### src/rtl/vga_timing_pkg.sv
`default_nettype none
// ============================================================================
//  Module      : vga_timing_pkg
//  Description : Shared 640x480@60 timing constants and receiver state type.
//  Revision    : 1.0  initial release
// ============================================================================
package vga_timing_pkg;

    localparam int H_TOTAL      = 800;
    localparam int H_ACTIVE     = 640;
    localparam int H_SYNC_START = 656;
    localparam int H_SYNC_W     = 96;
    localparam int V_TOTAL      = 525;
    localparam int V_ACTIVE     = 480;
    localparam int V_SYNC_START = 490;
    localparam int V_SYNC_W     = 2;
    localparam int LOCK_FRAMES  = 2;

    typedef enum logic [1:0] {
        SEARCH  = 2'd0,
        ACQUIRE = 2'd1,
        LOCKED  = 2'd2
    } rx_state_t;

endpackage
`default_nettype wire

### src/rtl/vga_sync_edge.sv
`default_nettype none
// ============================================================================
//  Module      : vga_sync_edge
//  Description : Registers an active-low sync input and flags its edges.
//  Revision    : 1.0  initial release
// ============================================================================
module vga_sync_edge (
    input  logic clk,
    input  logic rst,
    input  logic sync_n,
    output logic level,
    output logic fall,
    output logic rise
);

    logic sync_q, sync_d;
    logic prev_q, prev_d;

    always_comb begin
        sync_d = sync_n;
        prev_d = sync_q;
    end

    // Idle level of an active-low sync is high, so reset must not fake an edge.
    always_ff @(posedge clk or posedge rst) begin
        if (rst) begin
            sync_q <= 1'b1;
            prev_q <= 1'b1;
        end else begin
            sync_q <= sync_d;
            prev_q <= prev_d;
        end
    end

    assign level = sync_q;
    assign fall  = ~sync_q &  prev_q;
    assign rise  =  sync_q & ~prev_q;

endmodule
`default_nettype wire

### src/rtl/vga_timing_rx.sv
`default_nettype none
// ============================================================================
//  Module      : vga_timing_rx
//  Description : Locks a flywheel x/y counter to incoming hs/vs and flags errors.
//  Revision    : 1.0  initial release
// ============================================================================
module vga_timing_rx #(
    parameter  int H_TOTAL      = vga_timing_pkg::H_TOTAL,
    parameter  int H_ACTIVE     = vga_timing_pkg::H_ACTIVE,
    parameter  int H_SYNC_START = vga_timing_pkg::H_SYNC_START,
    parameter  int H_SYNC_W     = vga_timing_pkg::H_SYNC_W,
    parameter  int V_TOTAL      = vga_timing_pkg::V_TOTAL,
    parameter  int V_ACTIVE     = vga_timing_pkg::V_ACTIVE,
    parameter  int V_SYNC_START = vga_timing_pkg::V_SYNC_START,
    parameter  int V_SYNC_W     = vga_timing_pkg::V_SYNC_W,
    parameter  int LOCK_FRAMES  = vga_timing_pkg::LOCK_FRAMES,
    parameter  int ERR_W        = 16,
    localparam int XW           = $clog2(H_TOTAL + 1),
    localparam int YW           = $clog2(V_TOTAL + 1)
) (
    input  logic             clk,
    input  logic             rst,
    input  logic             hs_n,
    input  logic             vs_n,
    output logic [XW-1:0]    x,
    output logic [YW-1:0]    y,
    output logic             draw,
    output logic             locked,
    output logic             err,
    output logic [ERR_W-1:0] err_count
);

    import vga_timing_pkg::*;

    localparam int GW = $clog2(LOCK_FRAMES + 1);

    localparam logic [XW-1:0] C_X_LAST    = XW'(H_TOTAL - 1);
    localparam logic [XW-1:0] C_X_ACTIVE  = XW'(H_ACTIVE);
    localparam logic [XW-1:0] C_HS_START  = XW'(H_SYNC_START);
    localparam logic [XW-1:0] C_HS_END    = XW'(H_SYNC_START + H_SYNC_W);
    localparam logic [YW-1:0] C_Y_LAST    = YW'(V_TOTAL - 1);
    localparam logic [YW-1:0] C_Y_ACTIVE  = YW'(V_ACTIVE);
    localparam logic [YW-1:0] C_VS_START  = YW'(V_SYNC_START);
    localparam logic [YW-1:0] C_VS_END    = YW'(V_SYNC_START + V_SYNC_W);
    localparam logic [GW-1:0] C_LOCK      = GW'(LOCK_FRAMES);

    rx_state_t        state_q, state_d;
    logic [XW-1:0]    x_q, x_d;
    logic [YW-1:0]    y_q, y_d;
    logic [GW-1:0]    good_q, good_d;
    logic [ERR_W-1:0] err_cnt_q, err_cnt_d;

    logic w_hs_lvl, w_hs_fall, w_hs_rise;
    logic w_vs_lvl, w_vs_fall, w_vs_rise;
    logic w_unused_edges;
    logic w_exp_hs_n, w_exp_vs_n, w_mismatch, w_err;
    logic w_x_wrap, w_frame_wrap;
    logic [XW-1:0] w_x_next;
    logic [YW-1:0] w_y_next;

    vga_sync_edge u_hs_edge (
        .clk    (clk),
        .rst    (rst),
        .sync_n (hs_n),
        .level  (w_hs_lvl),
        .fall   (w_hs_fall),
        .rise   (w_hs_rise)
    );

    vga_sync_edge u_vs_edge (
        .clk    (clk),
        .rst    (rst),
        .sync_n (vs_n),
        .level  (w_vs_lvl),
        .fall   (w_vs_fall),
        .rise   (w_vs_rise)
    );

    // Only the vs falling edge anchors the flywheel; level compare covers the rest.
    assign w_unused_edges = w_hs_fall | w_hs_rise | w_vs_rise;

    always_comb begin
        w_exp_hs_n   = ~((x_q >= C_HS_START) && (x_q < C_HS_END));
        w_exp_vs_n   = ~((y_q >= C_VS_START) && (y_q < C_VS_END));
        w_mismatch   = (w_hs_lvl != w_exp_hs_n) || (w_vs_lvl != w_exp_vs_n);
        w_err        = (state_q != SEARCH) && w_mismatch;
        w_x_wrap     = (x_q == C_X_LAST);
        w_frame_wrap = w_x_wrap && (y_q == C_Y_LAST);
        w_x_next     = w_x_wrap ? '0 : x_q + XW'(1);
        w_y_next     = !w_x_wrap ? y_q : ((y_q == C_Y_LAST) ? '0 : y_q + YW'(1));

        state_d   = state_q;
        x_d       = x_q;
        y_d       = y_q;
        good_d    = good_q;
        err_cnt_d = err_cnt_q;

        case (state_q)
            SEARCH: begin
                x_d = '0;
                y_d = '0;
                // The vs edge is the pixel x=0 of line V_SYNC_START, so the next one is x=1.
                if (w_vs_fall) begin
                    state_d = ACQUIRE;
                    x_d     = XW'(1);
                    y_d     = C_VS_START;
                    good_d  = '0;
                end
            end
            ACQUIRE, LOCKED: begin
                if (w_mismatch) begin
                    state_d = SEARCH;
                    x_d     = '0;
                    y_d     = '0;
                end else begin
                    x_d = w_x_next;
                    y_d = w_y_next;
                    if ((state_q == ACQUIRE) && w_frame_wrap) begin
                        good_d = good_q + GW'(1);
                        if (good_d == C_LOCK) begin
                            state_d = LOCKED;
                        end
                    end
                end
            end
            default: begin
                state_d = SEARCH;
                x_d     = '0;
                y_d     = '0;
            end
        endcase

        if (w_err && (err_cnt_q != {ERR_W{1'b1}})) begin
            err_cnt_d = err_cnt_q + ERR_W'(1);
        end
    end

    always_ff @(posedge clk or posedge rst) begin
        if (rst) begin
            state_q   <= SEARCH;
            x_q       <= '0;
            y_q       <= '0;
            good_q    <= '0;
            err_cnt_q <= '0;
        end else begin
            state_q   <= state_d;
            x_q       <= x_d;
            y_q       <= y_d;
            good_q    <= good_d;
            err_cnt_q <= err_cnt_d;
        end
    end

    assign x         = x_q;
    assign y         = y_q;
    assign locked    = (state_q == LOCKED);
    assign draw      = locked && (x_q < C_X_ACTIVE) && (y_q < C_Y_ACTIVE);
    assign err       = w_err;
    assign err_count = err_cnt_q;

endmodule
`default_nettype wire
### config.mk
export PLATFORM = asap7
export DESIGN_NAME = vga_timing_rx
export DESIGN_NICKNAME = d
export VERILOG_FILES = /design/src/rtl/vga_timing_pkg.sv /design/src/rtl/vga_sync_edge.sv /design/src/rtl/vga_timing_rx.sv
export SDC_FILE = /design/constraint.sdc
export NUM_CORES = 1
export LEC_CHECK = 0
export BUFFER_PORTS_ARGS = -buffer_cell BUFx4_ASAP7_75t_R
export CORE_ASPECT_RATIO = 1.2
export CORE_UTILIZATION = 55
export CORNER = BC
export DETAILED_ROUTE_END_ITERATION = 8
export PLACE_DENSITY = 0.82
export SYNTH_ARGS = -nofsm -noshare
export SYNTH_HDL_FRONTEND = slang
export SYNTH_SLANG_ARGS = --single-unit
### constraint.sdc
# times in ps, capacitances in fF
create_clock -name clk -period 332 [get_ports clk]
set_clock_uncertainty 15 [all_clocks]
set_input_delay 83 -clock clk [delete_from_list [all_inputs] [get_ports clk]]
set_output_delay 83 -clock clk [all_outputs]
set_load 3 [all_outputs]
==> results_dict.tcl, run 1 <==
set metrics [dict create \
    status "complete, no violations" \
    worst_ir_drop_vdd_uv 1960 \
    r2r_slack_ps 56 \
    grtUsageTotal_pct 8.48 \
    hold_violations 0 \
    overflow 0 \
    min_to "err_count[15]" \
    core_area_um2 63.9 \
    drive_gt1_share_pct 32.9 \
    pre_cts_ws_ps 42.4 \
    nNetsFinal 362 \
    io-pin-count 43 \
    post_cts_resize_count 0 \
    syn_avg_cell_area_um2 0.143 \
    grt_pass1_vias 2488 \
    ys_seq_area_share_pct 44.5 \
    wl_m2_um 239 \
    wl_m4_um 59 \
    root_buffer "BUFx2" \
    first_pass_iters 3 \
    netlist_area_um2 36.6 \
    dp_cells 398 \
    grt_pass1_wl_um 1140 \
    synth.ff_latch_count 43 \
    worstHoldStart "err_count[15]" \
    slew_violations 0 \
    viasPerCell 6.30 \
    ant_nets 0 \
    die_y_um 10.9 \
    criticalPathCategory "flip-flop to output pin" \
    start_util_pct 57.3 \
    worstReg2RegStart "y[6]" \
    crit_path_max_fanout 7 \
    setup_violations 0 \
    top_layer "M5" \
    synth-main-ff-cell "DFFASRHQNx1" \
    drt_iter0_markers 49 \
    cts_made_buffers 5 \
    fin_total_pwr_mw 0.385 \
    clkSinkCount 43 \
    whs_path_depth 1 \
    io_buffers 42 \
    antennaDiodeCount 0 \
    hold_path_class "flip-flop to flip-flop" \
    synth_warnings 1 \
    maxCapViolations 0 \
    fin_ws_ps 4.96 \
    synth_xor_area_share_pct 9.11 \
    wl_per_cell_um 1.68 \
    cts_tree "done" \
    leakage_nw 25.2 \
    finish.utilization_pct 72.4 \
    post_synth_and_or_nand_nor_area_fraction_pct 26.2 \
    synth_compound_area_share_pct 12.1 \
    cp-start-kind "flip-flop" \
    die_w_um 9.45 \
    worstPathRequired_ps 234 \
    synth_adder_area_share_pct 0 \
    rows 32 \
    powerDensity_nw_per_um2 8320 \
    clockBufferDepth 2 \
    clk_latency_ps 40 \
    fin_crit_ps 327 \
    hpwl_um 528 \
    setup_tns_ps 0 \
    reg2reg_depth 7 \
    cts_max_level 2 \
    ys_types 35 \
    end_kind "output pin" \
    postSynth.asyncResetShare_pct 100 \
    drc 0 \
    r2r-end "y[1]" \
    clkTransAtPathRegs_ps 29 \
    gp_congestion 0.573 \
    vias 2665 \
    cp_data_arrival_time_ps 229 \
    worstMarginPinSlew_ps 125 \
    post-route-period-util_pct 98.5 \
    final_cells 423 \
    slew_headroom_pct 60.9 \
    synthCells 257 \
    grt_max_degree 19 \
    dieArea_um2 103 \
    max_freq_ghz 3.06 \
    m3WireLength_um 391 \
    syn_to_final_growth_pct 26.3 \
    synth_comb_area_leader "simple AND/OR/NAND/NOR gates" \
    routed_wirelength_um 709 \
]
==> worst max-delay path by stage <==
stage,startpoint,end,depth (start not counted)
finish,y[1],err,5
CTS,y[2],err,6
floorplan,y[4],err,5
detailed placement,y[4],err,6
global route,y[1],err,5
global placement,y[4],err,6
==> registers in the layout (all words and copies together), names as in the netlist <==
signal	cells
err_count	16
x	10
y	10
good_q	2
state_q	2
u_hs_edge.level	1
u_vs_edge.level	1
u_vs_edge.prev_q	1
==> worst max-delay path: stages (launching register included) <==
cell and delay [ps]:
DFFASRHQNx1 62, OR5x1 39, OR3x1 27, NAND3x1 21
AND2x2 19, BUFx4 19
==> cells in the final DEF (no fill, tap or decap), types with 2 or more instances in the layout <==
cell,instances
AO32x1,2
NAND3x1,3
XNOR2x2,9
BUFx3,20
OR3x4,2
DFFASRHQNx1,43
BUFx2,5
OR4x1,9
NOR2x1,9
AO21x1,8
OR5x1,9
XOR2x2,2
INVx1,42
AOI22x1,6
AND2x2,10
XNOR2x1,9
OR3x1,19
OR2x2,6
TIEHIx1,43
AND4x1,7
AND3x1,14
BUFx4,42
OA211x2,2
AOI21x1,3
OR4x2,2
NAND2x1,5
INVx3,2
OAI21x1,8
OA21x2,9
BUFx8,2
==> layout make-up <==
class | count | area, µm²
well taps | 64 | 1.87
multi-input cells | 158 | 17.4
flip-flops and latches | 43 | 16.3
clock inverters | 1 | 0.0875
tie cells | 43 | 1.88
clock buffers | 7 | 0.714
repair buffers | 62 | 6.04
inverters | 45 | 2.04
fillers | 344 | 17.6
==> cells in the mapped netlist (all sizes together) (2+ instances only) <==
cell | instances | area share (%)
NOR2 | 9 | 2.1
AND4 | 7 | 1.9
NAND2 | 5 | 1.2
INV | 45 | 5.6
OAI21 | 8 | 2.5
OR5 | 9 | 2.9
OR2 | 7 | 1.8
OA21 | 9 | 2.5
AOI22 | 6 | 2.4
AND3 | 15 | 3.6
AND2 | 10 | 2.4
OR4 | 11 | 3.1
AOI21 | 3 | 0.96
XNOR2 | 18 | 8.2
DFFASRHQN | 43 | 44
NAND3 | 3 | 1.3
XOR2 | 2 | 0.88
OA211 | 2 | 0.64
AO21 | 8 | 1.9
OR3 | 22 | 5.5
AO32 | 2 | 0.64
BUF | 10 | 2.4
==> kinds of logic (layout without fill, tap and decap cells) <==
group | Yosys count | in the layout
simple gates | 99 | 99
buf+inv | 55 | 115
flops | 43 | 43
compound gates | 39 | 39
xor+xnor | 20 | 20
other cells | 1 | 43
==> routing by layer <==
metal | track usage [%] | vias up
M6 | 0 | 0
M5 | 2.17 | 0
M7 | 0 | -
M3 | 18.6 | 131
M1 | - | 1017
M4 | 3.12 | 28
M2 | 17.3 | 1489
==> power breakdown <==
| part | internal (mW) | switching, mW |
|---|---|---|
| Combinational | 0.0533 | 0.0545 |
| Clock | 0.0496 | 0.0646 |
| Sequential | 0.146 | 0.0170 |
==> stage by stage <==
stage / cell area, µm² / hold WS (ps)
after floorplan: 38.5 / 23.0
after global placement: 44.0 / 24.1
after detailed placement: 44.0 / 24.9
after CTS: 45.3 / 25.1
after global routing: 46.3 / 24.4
final: 46.3 / 25.2
==> repair_timing <==
action | 4_1_cts | 5_1_grt
endpoints found under the setup margin | 1 | 1
setup buffers | 6 | 11
hold buffers | 0 | 0
pin swaps | 0 | 3
(Power assumes the default switching activity.)
==> run 2: changes to the inputs <==
--- a/config.mk
+++ b/config.mk
@@ -6,11 +6,13 @@
 export NUM_CORES = 1
 export LEC_CHECK = 0
 export BUFFER_PORTS_ARGS = -buffer_cell BUFx4_ASAP7_75t_R
+export CELL_PAD_IN_SITES_DETAIL_PLACEMENT = 0
+export CELL_PAD_IN_SITES_GLOBAL_PLACEMENT = 2
 export CORE_ASPECT_RATIO = 1.2
-export CORE_UTILIZATION = 55
+export CORE_UTILIZATION = 38
 export CORNER = BC
 export DETAILED_ROUTE_END_ITERATION = 8
-export PLACE_DENSITY = 0.82
+export PLACE_DENSITY = 0.92
 export SYNTH_ARGS = -nofsm -noshare
 export SYNTH_HDL_FRONTEND = slang
 export SYNTH_SLANG_ARGS = --single-unit
==> run 2 against run 1 <==
Compared with the run above:
- first-iteration DRC count grew 35%
- sequential cell count unchanged
- routed wire length shrank 1.3%
- sequential power is essentially flat
- sequential share of layout area shrank 0.24 points
- fmax is 1.4% higher
==> results_dict.tcl, run 2 (synthesis results as in run 1) <==
set metrics [dict create \
    status "complete, no violations" \
    viasPerCell 6.06 \
    start_util_pct 39.1 \
    cts_max_level 2 \
    slowest_delay_ps 57 \
    placed_area_um2 44.5 \
    fin_crit_ps 322 \
    worstMarginPinSlew_ps 123 \
    critPathSlowestCell "DFFASRHQNx1" \
    root_buffer "BUFx2" \
    cts_made_buffers 5 \
    final_cell_area_um2 46.6 \
    clockBufferDepth 2 \
    dieArea_um2 140 \
    path_cells "OR5x1 > OR3x1 > NAND3x1 > AND2x2 > BUFx4" \
    vias 2643 \
    grt_max_degree 18 \
    cp_data_arrival_time_ps 224 \
    critPathLaunch "y[8]" \
    criticalPathCategory "flip-flop to output pin" \
    final_cell_mix "43 x DFFASRHQNx1, 43 x TIEHIx1, 42 x INVx1, 42 x BUFx4" \
    nNetsFinal 361 \
    grt_pass1_wl_um 1140 \
    cp.buffers_inverters 1 \
    powerDensity_nw_per_um2 8260 \
    slew_violations 0 \
    syn_to_final_growth_pct 27.2 \
    nFillCells 514 \
    critPathTopFamily "simple AND/OR/NAND/NOR gates" \
    setup_tns_ps 0 \
    worstHoldStart "err_count[15]" \
    hold_path_class "flip-flop to flip-flop" \
    clkTransAtPathRegs_ps 30 \
    crit_path_max_fanout 5 \
    worstPathRequired_ps 234 \
    antennaDiodeCount 0 \
    largest_register_ffs 16 \
    post_cts_resize_count 0 \
    die_w_um 11.0 \
    multiInputGateArea_um2 17.4 \
    drive_gt1_share_pct 32.7 \
    worst_ir_drop_vdd_uv 3150 \
    maxCapViolations 0 \
    regArea_um2 16.3 \
    clkSinkCount 43 \
    die_y_um 12.8 \
    max_freq_ghz 3.10 \
    post-route-period-util_pct 97.1 \
    fin_total_pwr_mw 0.385 \
    wl_per_cell_um 1.61 \
    end_kind "output pin" \
    setup_violations 0 \
    core_area_um2 93.8 \
    rows 39 \
    slew_headroom_pct 61.7 \
    routed_wirelength_um 700 \
    io-pin-count 43 \
    rsz0062_at_grt "false" \
    cp-start-kind "flip-flop" \
    cts_tree "done" \
    first_pass_iters 2 \
    ant_nets 0 \
    drc 0 \
    hpwl_um 526 \
    overflow 0 \
    hold_violations 0 \
    drt_iter0_markers 66 \
    grtUsageTotal_pct 6.18 \
    gp_congestion 0.534 \
    leakage_nw 24.9 \
    io_buffers 42 \
    grt_pass1_vias 2425 \
    hold_buffers 0 \
    clk_latency_ps 40 \
    worstReg2RegStart "y[9]" \
]
[run 2: changes by cell type in the layout (fill, tap and decap cells not counted), sizes merged]
cell	previous run	this run
BUF	69	68
[run 2: layer usage]
metal / GRT usage, % / wire, µm
M3: 12.8 / 361
M7: 0 / 0
M5: 1.72 / 20
M6: 0 / 0
M2: 13.3 / 260
M4: 2.39 / 57
[run 2: path summary, 6_finish.rpt]
kind | endpoint | slack (ps) | cells past startpoint
max in group asynchronous | x[8] | 184 | 3
min reg2reg | err_count[15] | 25 | 1
max reg2reg | y[8] | 68 | 8
min in group asynchronous | state_q[1] | 56 | 2
max | err | 10 | 5
min | err_count[15] | 25 | 1
[run 2: cell type report]
cell class                      count  share of cell area [%]
Inverter                           45                    4.38
Sequential cell                    43                    35.0
Tie cell                           43                    4.04
Multi-Input combinational cell    158                    37.3
Clock inverter                      1                   0.188
Timing Repair Buffer               61                    12.8
Clock buffer                        7                    1.53
Tap cell                           78                    4.88
[run 2: repair_timing]
item | CTS | global route
endpoints found under the setup margin | 1 | 1
setup buffers | 6 | 9
pin swaps | 0 | 4
[run 2: stage by stage]
step,hold WS [ps],worst slack (ps),util (%),instances
after floorplan,23.0,58.6,-,299
after global placement,24.3,43.9,47.4,413
after detailed placement,24.9,41.5,47.4,413
after CTS,25.1,0.954,48.8,427
after global routing,24.9,0.419,49.7,436
final,24.9,9.61,49.7,436
[run 2: where the power goes]
part / switching, mW / internal (mW) / leakage, nW / total (mW)
sequential: 0.0169 / 0.146 / 4.45 / 0.163
combinational: 0.0538 / 0.0535 / 19.9 / 0.107
clock: 0.0648 / 0.0496 / 0.587 / 0.114
total: 0.136 / 0.249 / 24.9 / 0.385
==> run 3: changes to the inputs <==
--- a/config.mk
+++ b/config.mk
@@ -9,10 +9,10 @@
 export CELL_PAD_IN_SITES_DETAIL_PLACEMENT = 0
 export CELL_PAD_IN_SITES_GLOBAL_PLACEMENT = 2
 export CORE_ASPECT_RATIO = 1.2
-export CORE_UTILIZATION = 38
+export CORE_UTILIZATION = 35
 export CORNER = BC
 export DETAILED_ROUTE_END_ITERATION = 8
-export PLACE_DENSITY = 0.92
+export PLACE_DENSITY = 0.89
 export SYNTH_ARGS = -nofsm -noshare
 export SYNTH_HDL_FRONTEND = slang
 export SYNTH_SLANG_ARGS = --single-unit
==> constraint.sdc (replaced) <==
# times in ps, capacitances in fF
create_clock -name clk -period 273 [get_ports clk]
set_clock_uncertainty 15 [all_clocks]
set_input_delay 68.25 -clock clk [delete_from_list [all_inputs] [get_ports clk]]
set_output_delay 68.25 -clock clk [all_outputs]
set_load 3 [all_outputs]
==> run 3 against run 2 <==
Compared with the run above:
- the flow now finishes with violations (negative setup slack)
- die area increased by 7.1%
- final cell count increased by 3.7%
- worst setup slack got worse by 31 ps
- sequential cell count unchanged
==> results_dict.tcl, run 3 (synthesis results as in run 1) <==
set metrics [dict create \
    rows 41 \
    placed_area_um2 46.4 \
    dieArea_um2 150 \
    hold_path_class "input port to flip-flop" \
    first_pass_iters 3 \
    slew_violations 0 \
    hold_buffers 0 \
    worstPathRequired_ps 190 \
    p_int_mw 0.300 \
    io_buffers 42 \
    worstHoldStart "hs_n" \
    end_kind "output pin" \
    die_y_um 13.2 \
    syn_to_final_growth_pct 30.6 \
    clk_latency_ps 43 \
    multiInputGateArea_um2 17.4 \
    criticalPathCategory "flip-flop to output pin" \
    wl_per_cell_um 1.64 \
    grt_max_degree 27 \
    powerDensity_nw_per_um2 9770 \
    slew_headroom_pct 77.6 \
    nNetsFinal 373 \
    final_common_cell "BUFx4" \
    start_util_pct 35.6 \
    slowest_delay_ps 49 \
    critPathSlowestCell "DFFASRHQNx1" \
    post-route-period-util_pct 108 \
    routed_wirelength_um 743 \
    die_w_um 11.3 \
    regArea_um2 16.3 \
    worstMarginPinSlew_ps 71.8 \
    failed_checks "negative setup slack" \
    ant_nets 0 \
    grtUsageTotal_pct 6.48 \
    grt_pass1_wl_um 1250 \
    crit_path_max_fanout 3 \
    overflow 0 \
    core_area_um2 103 \
    leakage_nw 26.9 \
    cts_tree "done" \
    status "complete, but fails checks" \
    final_cell_mix "46 x BUFx4, 43 x DFFASRHQNx1, 43 x TIEHIx1" \
    grt_pass1_vias 2661 \
    rsz0062_at_grt "true" \
    m3WireLength_um 402 \
    worstReg2RegStart "err_count[1]" \
    path_cells "INVx3 > OR5x1 > OR3x1 > NAND3x1 > AND2x2 > BUFx6f" \
    clkTransAtPathRegs_ps 18 \
    vias 2686 \
    fin_ws_ps -21.0 \
    gp_congestion 0.508 \
    drt_iter0_markers 66 \
    cts_max_level 2 \
    clockBufferDepth 2 \
    drc 0 \
    hold_violations 0 \
    worst_ir_drop_vdd_uv 3560 \
    clkSinkCount 43 \
    wl_m2_um 257 \
    hpwl_um 583 \
    p_sw_share_pct 35.9 \
    drive_gt1_share_pct 34.9 \
    max_freq_ghz 3.40 \
    cp.buffers_inverters 2 \
    viasPerCell 5.94 \
    fin_total_pwr_mw 0.468 \
    seqPwrFrac_pct 41.6 \
    fin_crit_ps 294 \
    maxCapViolations 0 \
    root_buffer "BUFx4" \
    critPathLaunch "y[9]" \
    p_switching_mw 0.168 \
    p_comb_share_pct 30.1 \
    cts_made_buffers 5 \
    p_clk_share_pct 28.3 \
    nFillCells 567 \
    largest_register_ffs 16 \
    critPathTopFamily "simple AND/OR/NAND/NOR gates" \
    io-pin-count 43 \
    cp-start-kind "flip-flop" \
    antennaDiodeCount 0 \
    final_cell_area_um2 47.9 \
    cp_data_arrival_time_ps 211 \
    wl_m4_um 55 \
    setup_violations 1 \
]
-- run 3: final cells by class --
cell class / count / share of cell area, %
clock inverter: 2 / 0.305
tap: 82 / 5.00
sequential: 43 / 34.1
multi-input combinational: 158 / 36.3
timing repair buffer: 73 / 15.0
inverter: 45 / 4.26
tie: 43 / 3.93
clock buffer: 6 / 1.22
-- run 3: timing repair --
action                     CTS  global route
setup buffers                6             2
setup endpoints to repair    1             2
pin swaps                    6             1
resized for setup            2             0
gates cloned                 0             0
-- run 3: final timing paths --
kind | endpoint | slack (ps) | cells after the start
setup / recovery | err | -21 | 6
hold / removal | u_hs_edge.level | 14 | 1
setup reg to reg | err_count[2] | 17 | 6
hold reg to reg | err_count[15] | 25 | 1
max in group asynchronous | u_hs_edge.level | 180 | 3
min in group asynchronous | err_count[14] | 33 | 3
-- run 3: stage by stage --
stage               hold WS, ps  utilization (%)  setup TNS, ps  std cells  setup WS [ps]
finish                     13.5             46.6          -21.0        452          -21.0
global route               10.9             46.6          -28.2        452          -28.2
CTS                        12.3             46.4          -21.5        450          -21.5
detailed placement         25.6             45.1              0        436           14.5
global placement           24.4             45.1              0        436           17.5
floorplan                  23.0                -              0        299           14.3
-- run 3: layer usage --
metal | part of all wire, % | track usage, % | vias to the layer above
M7 | 0 | 0 | -
M6 | 0 | 0 | 0
M5 | 3.6 | 2.43 | 0
M4 | 7.4 | 2.34 | 26
M3 | 54 | 13.8 | 111
M2 | 35 | 13.1 | 1510
M1 | - | - | 1039
-- run 3: power by group through the flow --
stage                     sequential [mW]  combinational (mW)  clock (mW)
final                               0.195               0.141       0.132
after global routing                0.196               0.148       0.142
after CTS                           0.195               0.142       0.135
after detailed placement            0.200               0.141           0
after global placement              0.199               0.140           0
after floorplan                     0.201              0.0924           0
